--- src/rtl/onewire_slave_rx_crc.sv ---
// 1-Wire slave receiver: detects the master reset pulse, answers with a presence pulse,
// then shifts in an LSB-first frame whose trailing byte is checked as a Dallas CRC-8.
module onewire_slave_rx_crc #(
  parameter int CLK_FREQ_HZ  = 1_000_000,
  parameter int FRAME_BITS   = 64,
  parameter int SAMPLE_US    = 15,
  parameter int RESET_MIN_US = 480,
  parameter int PRES_WAIT_US = 30,
  parameter int PRES_US      = 120,
  parameter int CRC_EN       = 1
) (
  input  logic                  clk,
  input  logic                  reset,
  input  logic                  i_dq,
  output logic                  o_dq_oe,
  output logic [FRAME_BITS-9:0] o_data,
  output logic [7:0]            o_crc,
  output logic                  o_valid,
  output logic                  o_error,
  output logic                  o_busy
);

  localparam int CYC_US        = CLK_FREQ_HZ / 1_000_000;
  localparam int RESET_CYC     = RESET_MIN_US * CYC_US;
  localparam int PRES_WAIT_CYC = PRES_WAIT_US * CYC_US;
  localparam int PRES_CYC      = PRES_US * CYC_US;
  localparam int SAMPLE_CYC    = SAMPLE_US * CYC_US;
  localparam int PAYLOAD_BITS  = FRAME_BITS - 8;
  localparam bit CRC_CHECK     = (CRC_EN != 0);

  localparam int MAX_A   = (RESET_CYC > PRES_CYC) ? RESET_CYC : PRES_CYC;
  localparam int MAX_B   = (PRES_WAIT_CYC > SAMPLE_CYC) ? PRES_WAIT_CYC : SAMPLE_CYC;
  localparam int TMR_MAX = (MAX_A > MAX_B) ? MAX_A : MAX_B;
  localparam int TW      = $clog2(TMR_MAX + 1);
  localparam int BW      = $clog2(FRAME_BITS + 1);

  typedef enum logic [3:0] {
    IDLE, RST_LOW, PRES_WAIT, PRES_DRV, PRES_REL, WAIT_FALL, SLOT, WAIT_HIGH, DONE
  } state_t;

  state_t                state_q, state_d;
  logic                  dq_meta_q, dq_s;
  logic [TW-1:0]         tmr_q;
  logic [BW-1:0]         bit_cnt_q;
  logic [7:0]            crc_q;
  logic [FRAME_BITS-1:0] sr_q;
  logic                  dq_oe_q, valid_q, error_q, busy_q;
  logic [FRAME_BITS-9:0] data_q;
  logic [7:0]            crc_out_q;

  logic       tmr_clr, tmr_one, frame_init, sample_en, done_go, abort;
  logic       reset_seen, crc_fb;
  logic [7:0] crc_next;

  // The first low cycle is spent leaving IDLE/WAIT_FALL, so the low time seen is tmr+1.
  assign reset_seen = (tmr_q >= TW'(RESET_CYC - 1));
  assign crc_fb     = crc_q[0] ^ dq_s;
  assign crc_next   = {1'b0, crc_q[7:1]} ^ (crc_fb ? 8'h8C : 8'h00);

  // NOTE: every output of a combinational block gets a default first; a path that
  // leaves one unassigned would infer a latch.
  always_comb begin
    state_d    = state_q;
    tmr_clr    = 1'b0;
    tmr_one    = 1'b0;
    frame_init = 1'b0;
    sample_en  = 1'b0;
    done_go    = 1'b0;
    abort      = 1'b0;
    unique case (state_q)
      IDLE: begin
        if (!dq_s) begin
          state_d = RST_LOW;
          tmr_clr = 1'b1;
        end
      end
      RST_LOW: begin
        if (dq_s) begin
          if (reset_seen) begin
            state_d = PRES_WAIT;
            tmr_one = 1'b1;  // the release-detect cycle counts toward the wait
          end else begin
            state_d = IDLE;
          end
        end
      end
      PRES_WAIT: begin
        if (tmr_q >= TW'(PRES_WAIT_CYC - 1)) begin
          state_d = PRES_DRV;
          tmr_clr = 1'b1;
        end
      end
      PRES_DRV: begin
        if (tmr_q == TW'(PRES_CYC - 1)) state_d = PRES_REL;
      end
      PRES_REL: begin
        if (dq_s) begin
          state_d    = WAIT_FALL;
          frame_init = 1'b1;
        end
      end
      WAIT_FALL: begin
        if (!dq_s) begin
          state_d = SLOT;
          tmr_clr = 1'b1;
        end
      end
      SLOT: begin
        if (!dq_s && reset_seen) begin
          state_d = RST_LOW;
          abort   = 1'b1;
        end else if (tmr_q == TW'(SAMPLE_CYC - 1)) begin
          state_d   = WAIT_HIGH;
          sample_en = 1'b1;
        end
      end
      WAIT_HIGH: begin
        if (dq_s) begin
          if (bit_cnt_q == BW'(FRAME_BITS)) begin
            state_d = DONE;
            done_go = 1'b1;
          end else begin
            state_d = WAIT_FALL;
          end
        end else if (reset_seen) begin
          // A slot stretched into a reset pulse: drop the frame and treat it as a reset.
          state_d = RST_LOW;
          abort   = 1'b1;
        end
      end
      DONE:    state_d = IDLE;
      default: state_d = IDLE;
    endcase
  end

  // NOTE: sequential state uses non-blocking assignments so every register samples
  // the pre-edge values regardless of statement order.
  always_ff @(posedge clk or negedge reset) begin
    if (!reset) begin
      dq_meta_q <= 1'b1;  // released bus reads high
      dq_s      <= 1'b1;
      state_q   <= IDLE;
      tmr_q     <= '0;
      bit_cnt_q <= '0;
      crc_q     <= '0;
      sr_q      <= '0;
      dq_oe_q   <= 1'b0;
      valid_q   <= 1'b0;
      error_q   <= 1'b0;
      busy_q    <= 1'b0;
      data_q    <= '0;
      crc_out_q <= '0;
    end else begin
      dq_meta_q <= i_dq;
      dq_s      <= dq_meta_q;
      state_q   <= state_d;

      if (tmr_clr)             tmr_q <= '0;
      else if (tmr_one)        tmr_q <= TW'(1);
      else if (tmr_q != '1)    tmr_q <= tmr_q + TW'(1);

      if (frame_init) begin
        bit_cnt_q <= '0;
        crc_q     <= '0;
      end else if (sample_en) begin
        sr_q      <= {dq_s, sr_q[FRAME_BITS-1:1]};
        bit_cnt_q <= bit_cnt_q + BW'(1);
        if (bit_cnt_q < BW'(PAYLOAD_BITS)) crc_q <= crc_next;
      end

      if (done_go) begin
        data_q    <= sr_q[FRAME_BITS-9:0];
        crc_out_q <= sr_q[FRAME_BITS-1:FRAME_BITS-8];
      end

      valid_q <= done_go;
      error_q <= abort | (done_go & CRC_CHECK & (crc_q != sr_q[FRAME_BITS-1:FRAME_BITS-8]));
      dq_oe_q <= (state_d == PRES_DRV);
      busy_q  <= (state_d inside {PRES_DRV, PRES_REL, WAIT_FALL, SLOT, WAIT_HIGH});
    end
  end

  assign o_dq_oe = dq_oe_q;
  assign o_data  = data_q;
  assign o_crc   = crc_out_q;
  assign o_valid = valid_q;
  assign o_error = error_q;
  assign o_busy  = busy_q;

endmodule

--- config.mk ---
export PLATFORM = ihp-sg13g2
export DESIGN_NAME = onewire_slave_rx_crc
export DESIGN_NICKNAME = d
export VERILOG_FILES = /design/src/rtl/onewire_slave_rx_crc.sv
export SDC_FILE = /design/constraint.sdc
export NUM_CORES = 1
export LEC_CHECK = 0
export ABC_AREA = 0
export BUFFER_PORTS_ARGS = -buffer_cell sg13g2_buf_2
export CAP_MARGIN = 10
export CORE_MARGIN = 25
export CORE_UTILIZATION = 39
export CTS_CLUSTER_SIZE = 7
export DETAILED_ROUTE_END_ITERATION = 8
export PLACE_DENSITY = 0.62
export SKIP_CTS_REPAIR_TIMING = 1
export SLEW_MARGIN = 20
export SYNTH_ARGS = -nofsm -noshare
export SYNTH_HDL_FRONTEND = slang
export SYNTH_SLANG_ARGS = --single-unit
--- constraint.sdc ---
create_clock -name clk -period 2.8 [get_ports clk]
set_input_delay 0.56 -clock clk [delete_from_list [all_inputs] [get_ports clk]]
set_output_delay 0.56 -clock clk [all_outputs]
set_load 0.03 [all_outputs]
==> impl_metrics.ini, run 1 <==
[flow_run]
drv_cap = 0

[timing]
max_clock_freq_ghz = 0.586
period_minus_slack_ps = 1710
hold_slack_ps = 191
finalSetupViolCount = 0
min_period_over_period_pct = 60.9
fin_tns_setup_ps = 0
rsz0062_at_grt = false
fin_ws_ps = 1090
slew_headroom_pct = 85.3
drv_fanout = 1
worst_slew_pin_slew_ps = 369
hold_violations = 0
skew_ps = 5.03
slew_viol_final = 0

[critical_path]
worstSetupStartpointType = register
crit_family = buffers and inverters
crit_type = register to register
worst-path-buf-inv = 2
cp_cell_sequence = nor3_1 -> nand4_1 -> mux2_1 -> nor2_2 -> buf_1 -> buf_1 -> mux2_1
cp_max_fo = 8
endpoint_kind = register
slowest_stage = buf_1
required_ps = 3050
max_stage_delay_ps = 260
arrival_ps = 1950
reg2reg_setup_slack_ps = 1090

[clock_tree]
cts.sinks = 161
cts.clk_slew.worst_paths_ps = 30
numCtsBuffers = 49
clock_latency_ps = 370
htree_levels = 5
cts_tree = built
clk_path_buf_depth = 3
cts_root_buf = buf_8

[synthesis]
syn-num-nets = 481
syn_avg_cell_area_um2 = 25.8
synthCells = 478
synth_seq_cells = 161
ys_types = 31
yosys.area_share.simple_pct = 8.35
netlist_area_um2 = 12300
synth_comb_area_leader = multiplexers
muxShareOfSynthArea_pct = 19.6
synth_compound_area_share_pct = 1.81
synth-xor-area-share_pct = 2.36
synth-seq-area-share_pct = 64.0
yosysWarnings = 1

[outcome]
violations = fanout limit
status = finished with violations

[drt]
routed_wirelength_um = 18800
remaining_drc_errors = 0
dr_wl_metal3_um = 8960
wl_metal4_um = 264
ant_nets = 0
metal2_length_um = 9620
viasPerCell = 6.32
drtIter0Drc = 182
drt-pass1-iter-count = 4
avgRoutedWirePerCell_um = 30.3
vias = 3927

[floorplan]
coreArea_um2 = 30800
rows = 46
start_util_pct = 40.0
die_y_um = 228
pin_count = 71
taps = 0
dieArea_um2 = 51900
die_w_um = 228

[layout]
n_fill_cell = 1687
n_antenna_cell = 0
syn2layout_area_growth_pct = 16.9
layout.nets = 625
layout-drive-gt1-share_pct = 20.3
final_cell_mix = 161 x dfrbpq_1, 133 x mux2_1, 72 x buf_2
final_cells = 621
stdcell_area_um2 = 14400
final_common_cell = dfrbpq_1

[global_routing]
grt_max_degree = 17
gr-total-overflow = 0
grt_pass1_vias = 4302
grt.total_usage_pct = 5.02
grt_pass1_wl_um = 30000
grt_antenna_before_repair = 0

[place]
portBuffers = 70
post_dp_cell_area_um2 = 12900
place_congestion = 0.513
dp_slack_ps = 1080
dp_hpwl_um = 13700
dp_cells = 571

[power_and_ir_drop]
ir_drop_mv = 8.57
power_density_nw_per_um2 = 393
power.static_leakage_nw = 1130

[worst_hold_path]
hold_class = register to register
logic make-up (layout without fill, tap and decap cells):
group                  after synthesis  after routing
XOR/XNOR                            20             20
AND/OR/NAND/NOR                    105            105
multiplexers                       133            133
buffers and inverters               36            179
flip-flops                         161            161
AO/OA/AOI/OAI                       23             23
power by group:
part           switching [mW]  total [mW]  internal (mW)
Sequential             0.0192        3.16           3.14
Clock                   0.737        2.43           1.69
Combinational          0.0479      0.0707         0.0228
layer usage:
metal   track usage, %  part of all wire (%)  up-vias
Metal1               -                     -     2106
Metal2            11.9                    51     1787
Metal3            8.53                    48       34
Metal4               0                   1.4        0
Metal5               0                     0        -
stage by stage:
step                total power [mW]  utilization, %
floorplan                       3.21               -
finish                          5.66            46.8
global route                    5.80            46.8
global placement                3.25            41.9
CTS                             5.69            46.8
detailed placement              3.25            41.9
synth_stat cells:
cell type | n | area share [%]
buf_1 | 5 | 0.29
nor2_2 | 1 | 0.088
buf_2 | 6 | 0.44
nor3_1 | 7 | 0.52
and4_1 | 4 | 0.47
nand3b_1 | 4 | 0.41
o21ai_1 | 10 | 0.74
nand2b_2 | 2 | 0.24
nor2_1 | 20 | 1.2
or3_1 | 1 | 0.10
xnor2_1 | 4 | 0.47
or2_1 | 3 | 0.22
nand2_1 | 10 | 0.59
nand2b_1 | 6 | 0.44
buf_4 | 8 | 0.94
nor4_1 | 5 | 0.44
nor4_2 | 2 | 0.35
and2_1 | 3 | 0.22
mux2_1 | 133 | 20
or4_1 | 2 | 0.24
xor2_1 | 16 | 1.9
a221oi_1 | 2 | 0.24
nor2b_1 | 12 | 0.88
dfrbpq_1 | 161 | 64
nand3_1 | 10 | 0.74
nand4_1 | 8 | 0.71
a21o_1 | 1 | 0.10
and3_1 | 5 | 0.52
inv_1 | 7 | 0.31
buf_8 | 10 | 1.9
a21oi_1 | 10 | 0.74
area by class of cell:
class,instances,area (um^2),area share (%)
timing repair buffer,122,1020,7.05
multi-input combinational,281,3960,27.5
clock inverter,1,5.44,0.0378
clock buffer,49,1500,10.4
inverter,7,38.1,0.264
sequential,161,7890,54.7
final timing paths:
kind,start,end,cells past startpoint
setup / recovery,bit_cnt_q[0]$_DFFE_PN0P_,o_crc[5]$_DFFE_PN0P_,7
hold / removal,dq_meta_q$_DFF_PN1_,dq_s$_DFF_PN1_,0
setup reg to reg,bit_cnt_q[0]$_DFFE_PN0P_,o_crc[5]$_DFFE_PN0P_,7
hold reg to reg,dq_meta_q$_DFF_PN1_,dq_s$_DFF_PN1_,0
max in group asynchronous,reset,o_data[22]$_DFFE_PN0P_,4
min in group asynchronous,reset,sr_q[2]$_DFFE_PN0P_,2
state kept, by name, summed over array words and instances (netlist names):
name       flops
tmr_q          9
state_q        4
sr_q          64
o_error        1
o_crc          8
o_data        56
dq_meta_q      1
dq_s           1
o_dq_oe        1
crc_q          8
bit_cnt_q      7
o_busy         1
Power figures use the tool's default switching activity.
==> run 2, diff against run 1 <==
--- a/config.mk
+++ b/config.mk
@@ -12,7 +12,7 @@
 export CORE_UTILIZATION = 39
 export CTS_CLUSTER_SIZE = 7
 export DETAILED_ROUTE_END_ITERATION = 8
-export PLACE_DENSITY = 0.62
+export PLACE_DENSITY = 0.65
 export SKIP_CTS_REPAIR_TIMING = 1
 export SLEW_MARGIN = 20
 export SYNTH_ARGS = -nofsm -noshare
==> constraint.sdc (replaced) <==
create_clock -name clk -period 1.47 [get_ports clk]
set_input_delay 0.294 -clock clk [delete_from_list [all_inputs] [get_ports clk]]
set_output_delay 0.294 -clock clk [all_outputs]
set_load 0.03 [all_outputs]
==> impl_metrics.ini, run 2 (synthesized netlist as in run 1, its figures left out) <==
[drt]
ant_nets = 0
drtIter0Drc = 136
remaining_drc_errors = 0
drt-pass1-iter-count = 4
metal2_length_um = 9980
vias = 3869
wl_metal4_um = 144
dr_wl_metal3_um = 8710
avgRoutedWirePerCell_um = 29.3
routed_wirelength_um = 18800
viasPerCell = 6.02

[timing]
finalSetupViolCount = 0
worst_slew_pin_slew_ps = 330
slew_headroom_pct = 86.8
min_period_over_period_pct = 92.5
max_clock_freq_ghz = 0.736
hold_violations = 0
skew_ps = 11.9
rsz0062_at_grt = true
fin_ws_ps = 110
period_minus_slack_ps = 1360
drv_fanout = 1
slew_viol_final = 0

[critical_path]
rr_worst_depth = 7
cp_max_fo = 7
crit_family = simple AND/OR/NAND/NOR gates
worstReg2RegStart = bit_cnt_q[1]$_DFFE_PN0P_
r2r-end = o_data[21]$_DFFE_PN0P_
max_stage_delay_ps = 210
crit_type = register to register
slowest_stage = dfrbpq_1
worstSetupStartpointType = register
worst-path-buf-inv = 2
cp_cell_sequence = nor3_1 -> nand4_1 -> mux2_1 -> nor2_2 -> buf_4 -> buf_2 -> mux2_1
cp_num_cells = 7
crit_top_cell = mux2_1
arrival_ps = 1610
required_ps = 1720
endpoint_kind = register
reg2reg_setup_slack_ps = 110

[global_routing]
gr-total-overflow = 0
grt_max_degree = 17
grt_pass1_wl_um = 29000
grt_antenna_before_repair = 0
grt.total_usage_pct = 4.92
grt_pass1_vias = 4189

[place]
post_dp_cell_area_um2 = 13200
portBuffers = 70
dp_slack_ps = 60.1
place_congestion = 0.519
dp_hpwl_um = 14100

[layout]
n_antenna_cell = 0
largest_register_ffs = 64
layout.nets = 647
n_fill_cell = 1678
layout-drive-gt1-share_pct = 24.0
final_common_cell = dfrbpq_1
final_cell_mix = 161 x dfrbpq_1, 133 x mux2_1, 87 x buf_2
syn2layout_area_growth_pct = 19.8
stdcell_area_um2 = 14800
regMostFlops = sr_q

[floorplan]
pin_count = 71
rows = 46
taps = 0
dieArea_um2 = 51900
die_w_um = 228
start_util_pct = 40.0
die_y_um = 228
coreArea_um2 = 30800

[flow_run]
drv_cap = 0

[power_and_ir_drop]
p_switching_mw = 1.52
power.static_leakage_nw = 1120
p_comb_share_pct = 1.4
p_clk_share_pct = 42.9
power_frac_seq_pct = 55.7
p_int_mw = 9.25
ir_drop_mv = 7.33
power_density_nw_per_um2 = 730
p_sw_share_pct = 14.1

[clock_tree]
cts_root_buf = buf_8
cts.clk_slew.worst_paths_ps = 30
numCtsBuffers = 49
cts.sinks = 161
clock_latency_ps = 370
clk_path_buf_depth = 3
htree_levels = 5
cts_tree = built

[outcome]
status = finished with violations
violations = fanout limit

[worst_hold_path]
min_path_cells = 2
hold_class = primary input to register
hold_end = dq_meta_q$_DFF_PN1_
hold_start = i_dq
==> run 2: changes by cell type in the layout (fill, tap and decap cells not counted), sizes merged <==
cell,delta
buf,+22
==> run 2: power by group through the flow <==
stage | sequential, mW | clock (mW) | combinational [mW]
after floorplan | 6.04 | 0 | 0.0701
after global placement | 6.05 | 0 | 0.148
after detailed placement | 6.05 | 0 | 0.151
after CTS | 6.00 | 4.68 | 0.152
after global routing | 6.01 | 4.86 | 0.167
final | 6.01 | 4.62 | 0.149
==> run 2: worst max-delay path by stage <==
stage	from	end
2_1_floorplan	state_q[3]$_DFF_PN0_	crc_q[4]$_DFFE_PN0P_
3_3_place_gp	bit_cnt_q[0]$_DFFE_PN0P_	o_data[8]$_DFFE_PN0P_
3_5_place_dp	bit_cnt_q[0]$_DFFE_PN0P_	o_data[17]$_DFFE_PN0P_
4_1_cts	bit_cnt_q[1]$_DFFE_PN0P_	o_data[18]$_DFFE_PN0P_
5_1_grt	bit_cnt_q[1]$_DFFE_PN0P_	o_data[21]$_DFFE_PN0P_
6_report	bit_cnt_q[1]$_DFFE_PN0P_	o_data[21]$_DFFE_PN0P_
==> run 2: cell type report <==
type | count | area (um^2) | area share, %
clock inverters | 1 | 5.44 | 0.0369
flip-flops and latches | 161 | 7890 | 53.4
repair buffers | 144 | 1370 | 9.28
multi-input cells | 281 | 3960 | 26.8
clock buffers | 49 | 1500 | 10.2
inverters | 7 | 38.1 | 0.258
==> run 2: layer usage <==
metal / share of wire, % / GRT usage, %
Metal3: 46 / 8.29
Metal5: 0 / 0
Metal4: 0.76 / 0
Metal2: 53 / 11.7
==> run 2: worst reg2reg max path, delay by kind of cell, from the launching register on <==
| kind | cells | stage delay, ps |
|---|---|---|
| buffers and inverters | 2 | 300 |
| and+or+nand+nor | 3 | 390 |
| muxes | 2 | 350 |
| DFF | 1 | 210 |
==> run 2: through the flow <==
| stage | hold WS, ps | instances | util [%] | setup TNS (ps) | power, mW |
|---|---|---|---|---|---|
| 2_1_floorplan | 184 | 478 | - | 0 | 6.11 |
| 3_3_place_gp | 184 | 592 | 43.0 | 0 | 6.20 |
| 3_5_place_dp | 185 | 592 | 43.0 | 0 | 6.20 |
| 4_1_cts | 8.21 | 642 | 47.9 | 0 | 10.8 |
| 5_1_grt | 10.7 | 643 | 47.9 | -66.3 | 11.0 |
| 6_report | 32.4 | 643 | 47.9 | 0 | 10.8 |
==> run 3, diff against run 2 <==
--- a/config.mk
+++ b/config.mk
@@ -12,7 +12,7 @@
 export CORE_UTILIZATION = 39
 export CTS_CLUSTER_SIZE = 7
 export DETAILED_ROUTE_END_ITERATION = 8
-export PLACE_DENSITY = 0.65
+export PLACE_DENSITY = 0.62
 export SKIP_CTS_REPAIR_TIMING = 1
 export SLEW_MARGIN = 20
 export SYNTH_ARGS = -nofsm -noshare
==> constraint.sdc (replaced) <==
create_clock -name clk -period 1.69 [get_ports clk]
set_input_delay 0.338 -clock clk [delete_from_list [all_inputs] [get_ports clk]]
set_output_delay 0.338 -clock clk [all_outputs]
set_load 0.03 [all_outputs]
==> impl_metrics.ini, run 3 (synthesized netlist as in run 1, its figures left out) <==
[layout]
n_antenna_cell = 0
postLayoutCoreUtil_pct = 47.3
layout.nets = 632
syn2layout_area_growth_pct = 18.1
final_cells = 628
final_cell_mix = 161 x dfrbpq_1, 133 x mux2_1, 77 x buf_2
largest_register_ffs = 64
regMostFlops = sr_q
n_fill_cell = 1689
final_common_cell = dfrbpq_1
layout-drive-gt1-share_pct = 22.3
stdcell_area_um2 = 14600

[drt]
remaining_drc_errors = 0
vias = 3994
viasPerCell = 6.36
drtIter0Drc = 195
ant_nets = 0
drt-pass1-iter-count = 4
routed_wirelength_um = 19100
avgRoutedWirePerCell_um = 30.5

[place]
dp_cells = 578
portBuffers = 70
dp_hpwl_um = 14200
place_congestion = 0.510
dp_slack_ps = 178
post_dp_cell_area_um2 = 13000

[timing]
fin_tns_setup_ps = 0
skew_ps = 6.81
worst_slew_pin_slew_ps = 363
hold_violations = 0
period_minus_slack_ps = 1510
slew_headroom_pct = 85.5
min_period_over_period_pct = 89.5
max_clock_freq_ghz = 0.661
drv_fanout = 1
hold_slack_ps = 74.8
rsz0062_at_grt = false
slew_viol_final = 0
finalSetupViolCount = 0
fin_ws_ps = 178

[critical_path]
cp_max_fo = 8
slowest_stage = buf_1
required_ps = 1940
crit_type = register to register
endpoint_kind = register
worstSetupStartpointType = register
arrival_ps = 1760
cp_cell_sequence = nor3_1 -> nand4_1 -> mux2_1 -> nor2_2 -> buf_1 -> buf_1 -> mux2_1
max_stage_delay_ps = 220

[clock_tree]
clk_path_buf_depth = 3
cts_root_buf = buf_8
cts_tree = built
clock_latency_ps = 370
cts.sinks = 161
cts.clk_slew.worst_paths_ps = 30
htree_levels = 5
numCtsBuffers = 49

[outcome]
violations = fanout limit
status = finished with violations

[global_routing]
grt.total_usage_pct = 5.00
grt_pass1_vias = 4301
grt_pass1_wl_um = 29800
grt_antenna_before_repair = 0
grt_max_degree = 17
gr-total-overflow = 0

[power_and_ir_drop]
power_density_nw_per_um2 = 644
power.static_leakage_nw = 1130
power.total_mw = 9.37
ir_drop_mv = 4.22

[floorplan]
die_y_um = 228
rows = 46
start_util_pct = 40.0
taps = 0
dieArea_um2 = 51900
coreArea_um2 = 30800
die_w_um = 228
pin_count = 71

[worst_hold_path]
hold_class = primary input to register

[flow_run]
drv_cap = 0
[run 3: cell types whose count changed in the layout (fill, tap and decap cells not counted)]
cell,change
buf_2,-10
buf_8,-5
buf_4,+1
buf_1,-1
[run 3: final cells by class]
type	count	area (um^2)	share of cell area, %
multi-input combinational	281	3960	27.2
timing repair buffer	129	1170	8.03
clock buffer	49	1500	10.3
sequential	161	7890	54.2
clock inverter	1	5.44	0.0374
inverter	7	38.1	0.262
[run 3: power by group]
part | switching [mW] | internal, mW | total [mW]
Combinational | 0.0826 | 0.0411 | 0.124
Sequential | 0.0271 | 5.20 | 5.22
Clock | 1.22 | 2.80 | 4.02
[run 3: critical path: cells and delay by family (launching register included)]
| family | cells | cell delay (ps) |
|---|---|---|
| AND/OR/NAND/NOR | 3 | 440 |
| buffers and inverters | 2 | 350 |
| multiplexers | 2 | 380 |
| flip-flops | 1 | 210 |
[run 3: worst paths after layout]
path                                               start                     end  slack (ps)  cells past startpoint
worst min-delay path                                i_dq     dq_meta_q$_DFF_PN1_          70                      2
min in group asynchronous                          reset  o_data[47]$_DFFE_PN0P_         320                      2
worst min register to register       dq_meta_q$_DFF_PN1_          dq_s$_DFF_PN1_         190                      0
worst max register to register  bit_cnt_q[0]$_DFFE_PN0P_  o_data[28]$_DFFE_PN0P_         180                      7
max in group asynchronous                          reset    sr_q[17]$_DFFE_PN0P_         890                      3
worst max-delay path            bit_cnt_q[0]$_DFFE_PN0P_  o_data[28]$_DFFE_PN0P_         180                      7
[run 3: layer usage]
metal,routed length (um),up-vias,part of all wire [%],global-route usage (%)
Metal4,323,0,1.7,0
Metal1,-,2115,-,-
Metal2,9760,1823,51,11.7
Metal3,9060,56,47,8.60
Metal5,0,-,0,0
